--- config.mk ---
export PLATFORM = ihp-sg13g2
export DESIGN_NAME = random_word_dispenser
export DESIGN_NICKNAME = d
export VERILOG_FILES = /design/src/rtl/random_pkg.sv /design/src/rtl/random_word_fifo.sv /design/src/rtl/random_word_dispenser.sv
export SDC_FILE = /design/constraint.sdc
export NUM_CORES = 1
export LEC_CHECK = 0
export BUFFER_PORTS_ARGS = -buffer_cell sg13g2_buf_2
export CAP_MARGIN = 15
export CELL_PAD_IN_SITES_DETAIL_PLACEMENT = 1
export CELL_PAD_IN_SITES_GLOBAL_PLACEMENT = 1
export CORE_UTILIZATION = 50
export CTS_CLUSTER_SIZE = 5
export DETAILED_ROUTE_END_ITERATION = 12
export PLACE_DENSITY = 0.86
export SLEW_MARGIN = 40
export SYNTH_ARGS = -nofsm -noshare
export SYNTH_HDL_FRONTEND = slang
export SYNTH_SLANG_ARGS = --single-unit
--- constraint.sdc ---
create_clock -name clk -period 3.3 [get_ports clk]
set_input_delay 0.165 -clock clk [delete_from_list [all_inputs] [get_ports clk]]
set_output_delay 0.165 -clock clk [all_outputs]
set_load 0.03 [all_outputs]
--- src/rtl/random_pkg.sv ---
// Shared types for the random word dispenser: FSM state encoding and the
// pointer/counter width helper.
package random_pkg;

  typedef enum logic [1:0] {
    IDLE   = 2'd0,
    WARMUP = 2'd1,
    FILL   = 2'd2
  } state_e;

  // Bits needed to index n entries; never narrower than one bit.
  function automatic int ptr_width(input int n);
    return (n > 1) ? $clog2(n) : 1;
  endfunction

endpackage

--- src/rtl/random_word_fifo.sv ---
// First-word-fall-through FIFO for captured random words. Pointers and level
// are reset; the storage array is not.
module random_word_fifo
  import random_pkg::*;
#(
  parameter int Width = 32,
  parameter int Depth = 8
) (
  input  logic                   clk,
  input  logic                   rst,
  input  logic                   push,
  input  logic                   pop,
  input  logic [Width-1:0]       wdata,
  output logic [Width-1:0]       rdata,
  output logic                   full,
  output logic                   empty,
  output logic [$clog2(Depth):0] level
);

  localparam int PW = ptr_width(Depth);
  localparam logic [PW:0]   LvlFull = (PW+1)'(Depth);
  localparam logic [PW:0]   LvlOne  = (PW+1)'(1);
  localparam logic [PW-1:0] PtrOne  = PW'(1);

  logic [Width-1:0] mem_q [Depth];
  logic [PW-1:0]    wr_ptr_q, wr_ptr_d;
  logic [PW-1:0]    rd_ptr_q, rd_ptr_d;
  logic [PW:0]      level_q, level_d;
  logic             push_ok, pop_ok;

  assign full  = (level_q == LvlFull);
  assign empty = (level_q == {(PW+1){1'b0}});
  assign level = level_q;
  assign rdata = empty ? {Width{1'b0}} : mem_q[rd_ptr_q];

  // Next pointers and occupancy; requests against full/empty are dropped.
  always_comb begin
    push_ok  = push & ~full;
    pop_ok   = pop & ~empty;
    wr_ptr_d = push_ok ? (wr_ptr_q + PtrOne) : wr_ptr_q;
    rd_ptr_d = pop_ok ? (rd_ptr_q + PtrOne) : rd_ptr_q;
    if (push_ok && !pop_ok) begin
      level_d = level_q + LvlOne;
    end else if (pop_ok && !push_ok) begin
      level_d = level_q - LvlOne;
    end else begin
      level_d = level_q;
    end
  end

  // Pointer and level registers.
  always_ff @(posedge clk or posedge rst) begin
    if (rst) begin
      wr_ptr_q <= {PW{1'b0}};
      rd_ptr_q <= {PW{1'b0}};
      level_q  <= {(PW+1){1'b0}};
    end else begin
      wr_ptr_q <= wr_ptr_d;
      rd_ptr_q <= rd_ptr_d;
      level_q  <= level_d;
    end
  end

  // Word storage, written on accepted pushes only.
  always_ff @(posedge clk) begin
    if (push_ok) begin
      mem_q[wr_ptr_q] <= wdata;
    end
  end

endmodule

--- src/rtl/random_word_dispenser.sv ---
// Steps a cellular-automaton generator, buffers its words in a FWFT FIFO for
// GA operators, and flags a generator that keeps repeating the same word.
module random_word_dispenser
  import random_pkg::*;
#(
  parameter int Width       = 32,
  parameter int Depth       = 8,
  parameter int WarmupSteps = 4,
  parameter int RepeatLimit = 4
) (
  input  logic                   clk,
  input  logic                   rst,
  output logic                   gen_ce,
  input  logic [Width-1:0]       gen_word,
  output logic                   rd_valid,
  output logic [Width-1:0]       rd_data,
  input  logic                   rd_ready,
  output logic [$clog2(Depth):0] level,
  output logic                   stuck_err
);

  localparam int CW = ptr_width(WarmupSteps);
  localparam int RW = ptr_width(RepeatLimit);
  localparam logic [CW-1:0] StepLast = CW'(WarmupSteps - 1);
  localparam logic [CW-1:0] StepOne  = CW'(1);
  localparam logic [RW-1:0] RptMax   = RW'(RepeatLimit - 1);
  localparam logic [RW-1:0] RptOne   = RW'(1);

  state_e           state_q, state_d;
  logic [CW-1:0]    step_q, step_d;
  logic [Width-1:0] prev_q, prev_d;
  logic             prev_vld_q, prev_vld_d;
  logic [RW-1:0]    rpt_q, rpt_d;
  logic             stuck_q, stuck_d;
  logic             full_s, empty_s, push_s, pop_s;

  assign push_s    = (state_q == FILL) & gen_ce;
  assign rd_valid  = ~empty_s;
  assign pop_s     = rd_valid & rd_ready;
  assign stuck_err = stuck_q;

  // Sequencer: one idle cycle, WarmupSteps discarded steps, then fill forever.
  always_comb begin
    state_d = state_q;
    step_d  = step_q;
    gen_ce  = 1'b0;
    case (state_q)
      IDLE: begin
        state_d = WARMUP;
      end
      WARMUP: begin
        gen_ce = 1'b1;
        if (step_q == StepLast) begin
          state_d = FILL;
        end else begin
          step_d = step_q + StepOne;
        end
      end
      FILL: begin
        gen_ce = ~full_s;
      end
      default: begin
        state_d = IDLE;
      end
    endcase
  end

  // Repeat detector, advanced only by words that actually enter the FIFO.
  always_comb begin
    prev_d     = prev_q;
    prev_vld_d = prev_vld_q;
    rpt_d      = rpt_q;
    stuck_d    = stuck_q;
    if (push_s) begin
      prev_d     = gen_word;
      prev_vld_d = 1'b1;
      if (!prev_vld_q) begin
        rpt_d = {RW{1'b0}};
      end else if (gen_word == prev_q) begin
        rpt_d = (rpt_q == RptMax) ? rpt_q : (rpt_q + RptOne);
      end else begin
        rpt_d = {RW{1'b0}};
      end
      stuck_d = stuck_q | (rpt_d == RptMax);
    end else begin
      stuck_d = stuck_q;
    end
  end

  // Control and detector registers.
  always_ff @(posedge clk or posedge rst) begin
    if (rst) begin
      state_q    <= IDLE;
      step_q     <= {CW{1'b0}};
      prev_q     <= {Width{1'b0}};
      prev_vld_q <= 1'b0;
      rpt_q      <= {RW{1'b0}};
      stuck_q    <= 1'b0;
    end else begin
      state_q    <= state_d;
      step_q     <= step_d;
      prev_q     <= prev_d;
      prev_vld_q <= prev_vld_d;
      rpt_q      <= rpt_d;
      stuck_q    <= stuck_d;
    end
  end

  random_word_fifo #(
    .Width (Width),
    .Depth (Depth)
  ) u_fifo (
    .clk   (clk),
    .rst   (rst),
    .push  (push_s),
    .pop   (pop_s),
    .wdata (gen_word),
    .rdata (rd_data),
    .full  (full_s),
    .empty (empty_s),
    .level (level)
  );

endmodule

Word level (Yosys, flattened, before mapping)
Memory sizes are Yosys's and may differ from the RTL's.
Cells that the tools add are included.
{"block": "totals", "ff_bits": 50, "ram_bits": 256, "inputBits": 35, "wordCells": 54, "n_memories": 1}
{"name": "u_fifo.mem_q", "depth": 8, "word_bits": 32, "read_ports": 1, "rd_clocked_by_memory_dff": 0, "wr": 1, "line": "random_word_fifo.sv:25", "source": "logic [Width-1:0] mem_q [Depth];"}
{"block": "classes", "add_sub_neg": 6, "n_eq_ne": 8, "muxes": 12, "n_bitwise": 9, "n_reduce_logical": 9}
{"operator": "$eq 32x32->1", "count": 1}
{"operator": "$mux 32", "count": 1}
{"operator": "$mux 2", "count": 5}
{"operator": "$eq 2x2->1 const B", "count": 4}
{"operator": "$mux 4", "count": 2}
{"operator": "$add 3x1->3 const B", "count": 2}
{"operator": "$pmux 2 s3", "count": 1}
{"operator": "$add 2x1->2 const B", "count": 2}
{"operator": "$add 4x1->4 const B", "count": 1}
{"operator": "$and 1x1->1", "count": 4}
{"operator": "$eq 4x4->1 const B", "count": 1}
{"operator": "$logic_not 4->1", "count": 1}
{"operator": "$not 1->1", "count": 4}
{"operator": "$reduce_and 2->1", "count": 2}
{"operator": "$sub 4x1->4 const B", "count": 1}
{"operator": "$eq 2x1->1 const B", "count": 1}
{"operator": "$logic_and 1x1->1", "count": 2}
{"operator": "$logic_not 1->1", "count": 2}
{"operator": "$logic_not 2->1", "count": 1}
{"operator": "$mux 1", "count": 2}
{"operator": "$ne 2x2->1 const B", "count": 1}
{"operator": "$pmux 1 s2", "count": 1}
{"operator": "$reduce_bool 2->1", "count": 1}
{"operator": "$or 1x1->1", "count": 1}

Logic depth before layout (Yosys ltp)
Gate-level depths: netlist of run 1.
{"block": "logic_depth", "word_depth": 9, "ltp_mapped": 9, "depth_no_buf": 6}

Cells and area by module
Synthesis of run 1 repeated with hierarchy kept, for this count alone.
{"block": "unflattened", "cells_unflattened": 948, "area_unflattened_um2": 25797.7}
{"module": "random_word_fifo", "instances": 1, "cells_each": 800, "area_per_inst_um2": 22361.3, "seq_area_each_um2": 13031.0}
{"module": "random_word_dispenser", "instances": 1, "cells_each": 148, "area_per_inst_um2": 3436.5, "seq_area_each_um2": 1959.6}

Worst setup path before layout of run 1
Ideal clock, no wire load.
{"block": "synth_timing", "kind": "reg-to-reg", "start": "reg u_fifo.level_q[1], in the netlist u_fifo.level[1]", "end": "mem u_fifo.mem_q[0][31]", "setup_time_ps": 122, "t_arrival_ps": 1338, "setup_slack_ps": 1839, "stages_incl_launch_ff": 9, "path_buffers": 4, "path_cell_list": "dfrbpq_1 > buf_4 > nor3_1 > a21o_1 > buf_4 > buf_16 > nor4_2 > buf_8 > mux2_1"}
{"block": "synth_via", "elab_chain_cells": 7}
{"item": "from (decl)", "line": "random_word_fifo.sv:28", "source": "logic [PW:0] level_q, level_d;"}
{"item": "from (signal assigned)", "line": "random_word_fifo.sv:56", "source": "level_q <= {(PW+1){1'b0}};"}
{"item": "from (signal assigned)", "line": "random_word_fifo.sv:60", "source": "level_q <= level_d;"}
{"item": "$eq 4x4->1 (*)", "line": "random_word_fifo.sv:31", "source": "assign full = (level_q == LvlFull);"}
{"item": "$not 1->1 (*)", "line": "random_word_fifo.sv:38, random_word_dispenser.sv:60"}
{"item": "$pmux 1 s2", "line": "random_word_dispenser.sv:47", "source": "case (state_q)"}
{"item": "$and 1x1->1", "line": "random_word_dispenser.sv:37", "source": "assign push_s = (state_q == FILL) & gen_ce;"}
{"item": "$and 1x1->1 (*)", "line": "random_word_fifo.sv:38", "source": "push_ok = push & ~full;"}
{"item": "$mux 1 (*)", "line": "random_word_fifo.sv:66", "source": "if (push_ok) begin"}
{"item": "$mux 1 (implied by the code) (*)", "line": "random_word_fifo.sv:67", "source": "mem_q[wr_ptr_q] <= wdata;"}
{"item": "to (decl)", "line": "random_word_fifo.sv:25"}
Every way passes the cells marked *; elsewhere a longest branch is shown, timed or not.

Worst setup path after layout of run 1
{"block": "layout_timing", "start": "reg u_fifo.rd_ptr_q[0]", "end": "out rd_data[24]"}
{"block": "layout_via", "elab_chain_cells": 2}
{"item": "from (decl)", "line": "random_word_fifo.sv:27", "source": "logic [PW-1:0] rd_ptr_q, rd_ptr_d;"}
{"item": "from (signal assigned)", "line": "random_word_fifo.sv:55", "source": "rd_ptr_q <= {PW{1'b0}};"}
{"item": "from (signal assigned)", "line": "random_word_fifo.sv:59", "source": "rd_ptr_q <= rd_ptr_d;"}
{"item": "$mem_v2 8x32"}
{"item": "$mux 32", "line": "random_word_fifo.sv:34", "source": "assign rdata = empty ? {Width{1'b0}} : mem_q[rd_ptr_q];"}
{"item": "to (decl)", "line": "random_word_dispenser.sv:16", "source": "output logic [Width-1:0] rd_data,"}
Every way passes these cells.

==> results_dict.tcl, run 1 <==
set metrics [dict create \
    fp.dieArea_um2 69000 \
    worstPathMaxFanout 8 \
    syn_area_per_cell_um2 26.5 \
    setup_violations 0 \
    drt-vias-per-instance 6.57 \
    synth.most_common_cell "dfrbpq_1" \
    yosys.area.top_type_share_pct 57.9 \
    path_delay_family "buffers and inverters" \
    slew_viol_final 0 \
    yosys_warnings 1 \
    grt_pass1_wl_um 87600 \
    io_pins 74 \
    final_core_utilization_pct 63.7 \
    p_sw_share_pct 25.5 \
    hold_buffers 14 \
    crit_type "reg -> out" \
    worst-path-buf-inv 3 \
    synth_cell_types 30 \
    pwr-share-clk_pct 27.3 \
    cts_max_level 4 \
    post-cts-setup-buffers 0 \
    cts_tree "built" \
    finalNonFillerCells 1429 \
    arrival_ns 2.16 \
    cts-root-buf "buf_8" \
    antenna_left 0 \
    coreArea_um2 50600 \
    fanout_violations 1 \
    p_leak_nw 1300 \
    fin_worst_skew_ns 0.0199 \
    crit_path_frequent_cell "buf_1" \
    yosysTopAreaCell "dfrbpq_1" \
    tap-cell-count 0 \
    drtPass1Iterations 4 \
    dp_cells 1324 \
    path_depth 6 \
    syn-cell-area_um2 25900 \
    io_buffer_count 73 \
    finalSetupTns_ns 0 \
    fin_crit_ns 2.32 \
    grt_pass1_vias 10300 \
    cts_resized 0 \
    area_delta_synth_final_pct 24.5 \
    netlist_top_cells_count "dfrbpq_1, mux2_1, mux4_1" \
    cts_buffers 79 \
    maxSlewHeadroom_pct 76.4 \
    cts.clk_slew.worst_paths_ns 0.02 \
    clk_path_buf_depth 3 \
    r2r_setup_slack_ns 1.03 \
    grt_setup_unrepaired "no" \
    required_ns 3.13 \
    reg2reg_depth 7 \
    antenna_cells 0 \
    maxCapViolCount 0 \
    status "complete, but fails checks" \
    combPwrFrac_pct 28.7 \
    synthCells 977 \
    die_h_um 263 \
    endpoint_kind "primary output" \
    grt_use_total_pct 11.3 \
    max_stage_delay_ns 0.44 \
    timing.rr.start "u_fifo.level[0]" \
    start_util_pct 51.2 \
    drive_above_1_share_pct 11.5 \
    worst_pin_slew_ns 0.592 \
    wl_per_cell_um 41.4 \
    finalNetCount 1462 \
    critPathLaunch "u_fifo.rd_ptr_q[0]" \
    drc 0 \
    ys.flop_type "dfrbpq_1" \
    post-route-period-util_pct 70.4 \
    rows 59 \
    seqPwrFrac_pct 44.0 \
    insertion_delay_ns 0.41 \
    dr_total_vias 9391 \
    hpwl_um 36000 \
    grt_max_degree 17 \
    violations "fanout limit" \
    ir_worst_vdd_mv 8.40 \
    synth-seq-cells 306 \
    start_kind "register" \
    hold_path_class "in -> reg" \
    pwr_density_cell_nw_per_um2 572 \
    r2r-end "u_fifo.mem_q[7][24]" \
    place.gp.congestion 0.478 \
    antenna_found_initial 1 \
    ys_seq_area_share_pct 57.9 \
    finalHoldViolCount 0 \
    drtIter0Drc 486 \
    die_w_um 263 \
    cp_slowest_cell "buf_1" \
    overflow 0 \
    cts_sinks 306 \
    net-switching-power_mw 4.71 \
    power.internal_mw 13.7 \
    finalPower_mw 18.4 \
    yosys-top-cells-area "dfrbpq_1, mux2_1, mux4_1" \
    crit_chain "buf_1 -> buf_1 -> mux4_1 -> nand2_1 -> a21oi_1 -> buf_2" \
    drt_wl_total_um 59100 \
    endpoint "rd_data[24]" \
    fmax_mhz 430 \
]
power groups by stage:
stage	logic [mW]	clock network, mW	registers, mW
after detailed placement	5.06	0	8.05
after global placement	4.96	0	7.98
after floorplan	4.10	0	7.73
after global routing	5.65	5.19	8.23
after CTS	5.22	4.98	8.07
final	5.30	5.03	8.10
registers in the layout (all words and copies together) (netlist names):
name,count
rpt_q,2
u_fifo.rd_ptr_q,3
prev_q,32
u_fifo.level,4
step_q,2
prev_vld_q,1
u_fifo.wr_ptr_q,3
state_q,2
stuck_err,1
u_fifo.mem_q,256
stage by stage:
stage	worst slack [ns]	cell area, µm²	hold WS, ns
global placement	1.31	28200	0.255
CTS	0.932	32100	0.000240
detailed placement	1.15	28200	0.254
finish	0.976	32200	0.0152
global route	0.787	32200	0.00394
floorplan	1.84	27800	0.237
worst reg2reg max path, stage by stage (launching register included):
cell and delay (ns):
dfrbpq_1 0.24, nor3_1 0.23, a21oi_1 0.31, nand3_1 0.19
or2_1 0.30, buf_1 0.34, buf_1 0.32, mux2_1 0.23
area by class of cell:
class,instances,area (µm²)
clock buffer,82,3680
multi-input combinational,557,9740
inverter,11,59.9
clock inverter,1,5.44
sequential,306,15000
fill,2670,18400
tie,256,1860
timing repair buffer,216,1920
cell usage in the layout (no fill, tap or decap), types with 3 or more instances in the layout:
cell           instances
dfrbpq_1             306
mux2_1               288
tiehi                256
buf_1                116
buf_16                80
buf_2                 76
mux4_1                64
nand2_1               42
a21oi_1               37
xnor2_1               37
nand2b_1              35
dlygate4sd3_1         22
inv_1                 12
o21ai_1               12
nand4_1               11
nor2_1                 4
nand3_1                4
nor3_1                 3
nor4_1                 3
xor2_1                 3
nor4_2                 3
worst min-delay path by stage:
stage                 startpoint                   to  cells past startpoint
finish              gen_word[25]           prev_q[25]                      2
global route        gen_word[31]  u_fifo.mem_q[4][31]                      2
CTS                 gen_word[22]  u_fifo.mem_q[3][22]                      2
detailed placement    state_q[1]           state_q[0]                      1
global placement      state_q[1]           state_q[0]                      1
floorplan             state_q[1]           state_q[0]                      1
layer usage:
layer / vias up / GRT usage (%) / wire length, µm
Metal1: 4468 / - / -
Metal2: 4737 / 29.2 / 32900
Metal3: 183 / 17.0 / 24900
Metal4: 3 / 0.281 / 1330
Metal5: - / 0 / 38
cells by family after synthesis:
group                     Yosys count  share of synthesized area [%]
AOI/OAI and AO/OA                  52                           1.86
xor gates and xnor gates           40                           2.24
buffers and inverters             113                           4.53
DFF                               306                           57.9
muxes                             352                           29.6
other                               1                         0.0280
and+or+nand+nor                   113                           3.91
Power figures use the tool's default switching activity.
==> run 2, diff against run 1 <==
- CORE_UTILIZATION: 50 -> 47
- PLACE_DENSITY: 0.86 -> 0.84
- clock period: 3.3 -> 2 ns (I/O delays scaled with it)
==> run 2 against run 1 <==
  * The run still ends with fanout limit unresolved
  * Sequential power grew 64%
  * Sequential share of layout area shrank 0.61 points
  * Critical path depth is the same
  * Die area grew 5.5%
==> results_dict.tcl, run 2 (synthesis gave the netlist of run 1 again) <==
set metrics [dict create \
    status "complete, but fails checks" \
    violations "fanout limit" \
    post-place-ws_ns 0.275 \
    worst_pin_slew_ns 0.567 \
    io_buffer_count 73 \
    combPwrFrac_pct 28.8 \
    drt-vias-per-instance 6.18 \
    largest_register_ffs 256 \
    overflow 0 \
    required_ns 1.90 \
    postPlaceCellArea_um2 28400 \
    arrival_ns 1.71 \
    cp_slowest_cell "dfrbpq_1" \
    area_delta_synth_final_pct 26.1 \
    path_delay_family "buffers and inverters" \
    grt_setup_unrepaired "no" \
    cts-root-buf "buf_8" \
    antenna_found_initial 0 \
    fanout_violations 1 \
    start_util_pct 48.0 \
    slew_viol_final 0 \
    cts_buffers 79 \
    endpoint_kind "primary output" \
    net-switching-power_mw 7.48 \
    routed.top_layer "Metal4" \
    maxCapViolCount 0 \
    finalHoldViolCount 0 \
    drt_wl_total_um 54200 \
    setup_violations 0 \
    crit_path_frequent_cell "buf_1" \
    antenna_cells 0 \
    maxSlewHeadroom_pct 77.4 \
    grt_pass1_wl_um 81500 \
    pwr_density_cell_nw_per_um2 926 \
    place.gp.congestion 0.473 \
    fillers 2951 \
    max_stage_delay_ns 0.33 \
    final_common_cell "dfrbpq_1" \
    final_area_um2 32700 \
    fmax_mhz 553 \
    grt_use_total_pct 9.83 \
    grt_pass1_vias 10200 \
    cts.clk_slew.worst_paths_ns 0.02 \
    fp.dieArea_um2 72800 \
    layout_common_cells "dfrbpq_1, mux2_1, tiehi" \
    clk_path_buf_depth 3 \
    finalSetupTns_ns 0 \
    cts_sinks 306 \
    antenna_left 0 \
    wl_metal4_um 745 \
    crit_type "reg -> out" \
    fin_crit_ns 1.81 \
    wl_metal3_um 23000 \
    drtPass1Iterations 4 \
    p_leak_nw 1490 \
    coreArea_um2 54000 \
    die_h_um 270 \
    power.internal_mw 22.8 \
    p_sw_share_pct 24.7 \
    cts_max_level 4 \
    post-route-period-util_pct 90.5 \
    drt-metal2-wl_um 30400 \
    rows 61 \
    seqPwrFrac_pct 44.0 \
    fin_worst_skew_ns 0.00936 \
    insertion_delay_ns 0.39 \
    drtIter0Drc 398 \
    ir_worst_vdd_mv 15.4 \
    start_kind "register" \
    wl_per_cell_um 37.4 \
    pwr-share-clk_pct 27.2 \
    worst-path-buf-inv 3 \
    finalNetCount 1483 \
    dr_total_vias 8962 \
    final_core_utilization_pct 60.5 \
    hold_path_class "in -> async" \
    cts_tree "built" \
    setup_ws_ns 0.190 \
    grt_max_degree 17 \
    top_register "u_fifo.mem_q" \
    drc 0 \
    die_w_um 270 \
    hpwl_um 35900 \
    io_pins 74 \
    drive_above_1_share_pct 13.8 \
    crit_chain "buf_1 -> buf_1 -> mux4_1 -> nand2b_1 -> a21oi_1 -> buf_2" \
    worstPathMaxFanout 7 \
    tap-cell-count 0 \
]
-- run 2: cell count changes in the layout (fill, tap and decap cells not counted), sizes merged --
cell         change
buf             +10
dlygate4sd3     +11
-- run 2: path summary, 6_finish.rpt --
kind / startpoint / endpoint / slack (ns) / cells past startpoint
worst max-delay path: u_fifo.rd_ptr_q[1] / rd_data[12] / 0.19 / 6
max in group asynchronous: rst / prev_q[9] / 1.31 / 4
worst min register to register: state_q[1] / state_q[0] / 0.27 / 1
worst max register to register: state_q[0] / u_fifo.mem_q[1][1] / 0.27 / 5
worst min-delay path: rst / prev_q[4] / 0.18 / 2
min in group clk: state_q[1] / state_q[0] / 0.27 / 1
-- run 2: metrics by stage --
stage          std cells  power [mW]  hold WS (ns)
3_5_place_dp        1334        21.8         0.264
6_report            1450        30.3         0.179
4_1_cts             1450        30.3         0.143
2_1_floorplan       1232        19.5         0.237
3_3_place_gp        1334        21.5         0.260
5_1_grt             1450        31.4         0.168
-- run 2: repair_timing --
action / 4_1_cts / 5_1_grt
gates resized for setup: 0 / 6
hold buffers: 33 / 0
setup buffers: 0 / 0
hold endpoints to repair: 56 / 0
endpoints found under the setup margin: 0 / 18
-- run 2: power by group through the flow --
stage | clock network (mW) | registers [mW] | logic (mW)
3_5_place_dp | 0 | 13.3 | 8.52
5_1_grt | 8.50 | 13.5 | 9.35
6_report | 8.22 | 13.3 | 8.73
4_1_cts | 8.24 | 13.3 | 8.75
2_1_floorplan | 0 | 12.8 | 6.76
3_3_place_gp | 0 | 13.2 | 8.36
-- run 2: cell type report --
type	instances	area [µm²]	area share, %
sequential	306	15000	45.9
multi-input combinational	557	9740	29.8
clock buffer	82	3680	11.2
timing repair buffer	237	2350	7.19
tie	256	1860	5.69
inverter	11	59.9	0.183
clock inverter	1	5.44	0.0167
-- run 2: layer usage --
layer,track usage (%),vias to the layer above
Metal1,-,4513
Metal2,25.2,4352
Metal3,15.1,97
Metal4,0.0590,0
Metal5,0,-
-- run 2: worst reg2reg max path: stages (launching register included) --
cell and delay [ns]:
dfrbpq_1 0.18, nand2b_1 0.22, a21oi_1 0.24, nand4_1 0.54
buf_4 0.26, mux2_1 0.17
==> run 3, diff against run 2 <==
==> constraint.sdc (replaced) <==
create_clock -name clk -period 2 [get_ports clk]
set_input_delay 0.2 -clock clk [delete_from_list [all_inputs] [get_ports clk]]
set_output_delay 0.2 -clock clk [all_outputs]
set_load 0.03 [all_outputs]
==> run 3 against run 2 <==
  * The flow still finishes with violations (fanout limit)
  * Clock-buffer cell count is the same
  * Worst setup slack lost 0.060 ns
  * Maximum frequency shrank 3.2%
  * Worst hold slack lost 0.14 ns
  * Critical path type unchanged
==> results_dict.tcl, run 3 (synthesis gave the netlist of run 1 again) <==
set metrics [dict create \
    status "complete, but fails checks" \
    violations "fanout limit" \
    maxCapViolCount 0 \
    grt_pass1_vias 9799 \
    cts_tree "built" \
    hpwl_um 35700 \
    clk_path_buf_depth 3 \
    cts_max_level 4 \
    drtIter0Drc 354 \
    crit_chain "buf_2 -> buf_2 -> mux4_1 -> nand2b_1 -> a21oi_1 -> buf_2" \
    max_stage_delay_ns 0.27 \
    net-switching-power_mw 7.34 \
    finalNonFillerCells 1423 \
    top_register "u_fifo.mem_q" \
    pwr_density_cell_nw_per_um2 934 \
    grt_use_total_pct 9.41 \
    fin_worst_skew_ns 0.0130 \
    start_kind "register" \
    io_pins 74 \
    drc 0 \
    seqPwrFrac_pct 44.0 \
    required_ns 1.80 \
    place.gp.congestion 0.477 \
    drt_wl_total_um 51900 \
    pwr-share-clk_pct 27.3 \
    timing.rr.start "u_fifo.level[0]" \
    reg2reg_depth 7 \
    arrival_ns 1.67 \
    setup_violations 0 \
    rows 61 \
    grt_setup_unrepaired "no" \
    start_util_pct 48.0 \
    antenna_found_initial 0 \
    coreArea_um2 54000 \
    io_buffer_count 73 \
    fmax_mhz 535 \
    cts-root-buf "buf_8" \
    crit_type "reg -> out" \
    cp_slowest_cell "buf_2" \
    insertion_delay_ns 0.40 \
    holdPathEnd "u_fifo.mem_q[3][24]" \
    cts_buffers 79 \
    r2r-end "rpt_q[1]" \
    drtPass1Iterations 4 \
    final_core_utilization_pct 59.5 \
    grt_max_degree 17 \
    grt_pass1_wl_um 78400 \
    layout_common_cells "dfrbpq_1, mux2_1, tiehi" \
    hold_path_class "in -> reg" \
    area_delta_synth_final_pct 24.0 \
    power.internal_mw 22.7 \
    fanout_violations 1 \
    crit_path_frequent_cell "buf_2" \
    largest_register_ffs 256 \
    p_sw_share_pct 24.5 \
    fp.dieArea_um2 72800 \
    critPathLaunch "u_fifo.rd_ptr_q[0]" \
    antenna_left 0 \
    cts.clk_slew.worst_paths_ns 0.02 \
    min_from "gen_word[24]" \
    cts_sinks 306 \
    die_h_um 270 \
    post-route-period-util_pct 93.5 \
    maxSlewHeadroom_pct 85.5 \
    holdPathStages 2 \
    dr_total_vias 8751 \
    finalNetCount 1456 \
    overflow 0 \
    combPwrFrac_pct 28.7 \
    finalHoldViolCount 0 \
    worst_pin_slew_ns 0.365 \
    ir_worst_vdd_mv 12.8 \
    drt-vias-per-instance 6.15 \
    drive_above_1_share_pct 13.6 \
    slew_viol_final 0 \
    final_common_cell "dfrbpq_1" \
    r2r_setup_slack_ns 0.32 \
    wl_per_cell_um 36.5 \
    endpoint_kind "primary output" \
    p_leak_nw 1510 \
    dp_cells 1334 \
    finalPower_mw 30.0 \
    fin_crit_ns 1.87 \
    worstPathMaxFanout 8 \
    die_w_um 270 \
    antenna_cells 0 \
    tap-cell-count 0 \
    finalSetupTns_ns 0 \
]
run 3: final cells by class:
| type | instances | area (µm²) |
|---|---|---|
| Fill cell | 3008 | 21900 |
| Sequential cell | 306 | 15000 |
| Multi-Input combinational cell | 557 | 9740 |
| Clock buffer | 82 | 3680 |
| Tie cell | 256 | 1860 |
| Timing Repair Buffer | 210 | 1790 |
| Inverter | 11 | 59.9 |
| Clock inverter | 1 | 5.44 |
run 3: critical path: cells and delay by family, from the launching register on:
family	cells	cell delay [ns]
buffers and inverters	3	0.63
multiplexers	1	0.22
flip-flops	1	0.20
AO/OA/AOI/OAI	1	0.17
AND/OR/NAND/NOR	1	0.07
run 3: what timing repair did:
| item | CTS | global route |
|---|---|---|
| hold buffers | 2 | 2 |
| endpoints found under the hold margin | 2 | 2 |
| endpoints found under the setup margin | 25 | 6 |
| setup buffers | 2 | 0 |
| resized for setup | 1 | 3 |
run 3: power groups by stage:
stage | logic [mW] | registers, mW | clock network (mW)
after detailed placement | 8.48 | 13.2 | 0
after CTS | 8.68 | 13.2 | 8.23
after global routing | 9.23 | 13.4 | 8.50
after global placement | 8.31 | 13.1 | 0
final | 8.61 | 13.2 | 8.19
after floorplan | 6.76 | 12.8 | 0
run 3: routing by layer:
metal	part of all wire (%)	vias up	wire length (µm)	GRT usage (%)
Metal5	0	-	0	0
Metal4	1.3	0	661	0
Metal3	43	89	22200	14.5
Metal2	56	4208	29000	24.1
Metal1	-	4454	-	-
run 3: stage by stage:
stage / area, µm² / hold WS [ns] / worst slack (ns)
floorplan: 27800 / 0.237 / 0.539
global placement: 28300 / 0.246 / 0.252
global route: 32100 / 0.00198 / 0.00542
detailed placement: 28300 / 0.271 / 0.225
finish: 32100 / 0.0387 / 0.130
CTS: 32100 / 0.000371 / 0.0556
run 3: worst max-delay path by stage:
stage                                     end  cells past startpoint  slack [ns]
after floorplan           u_fifo.mem_q[0][31]                      8        0.54
after global placement             rd_data[0]                      6        0.25
after detailed placement           rd_data[0]                      6        0.23
after CTS                          rd_data[8]                      6        0.06
after global routing              rd_data[12]                      6       0.005
final                             rd_data[13]                      6        0.13
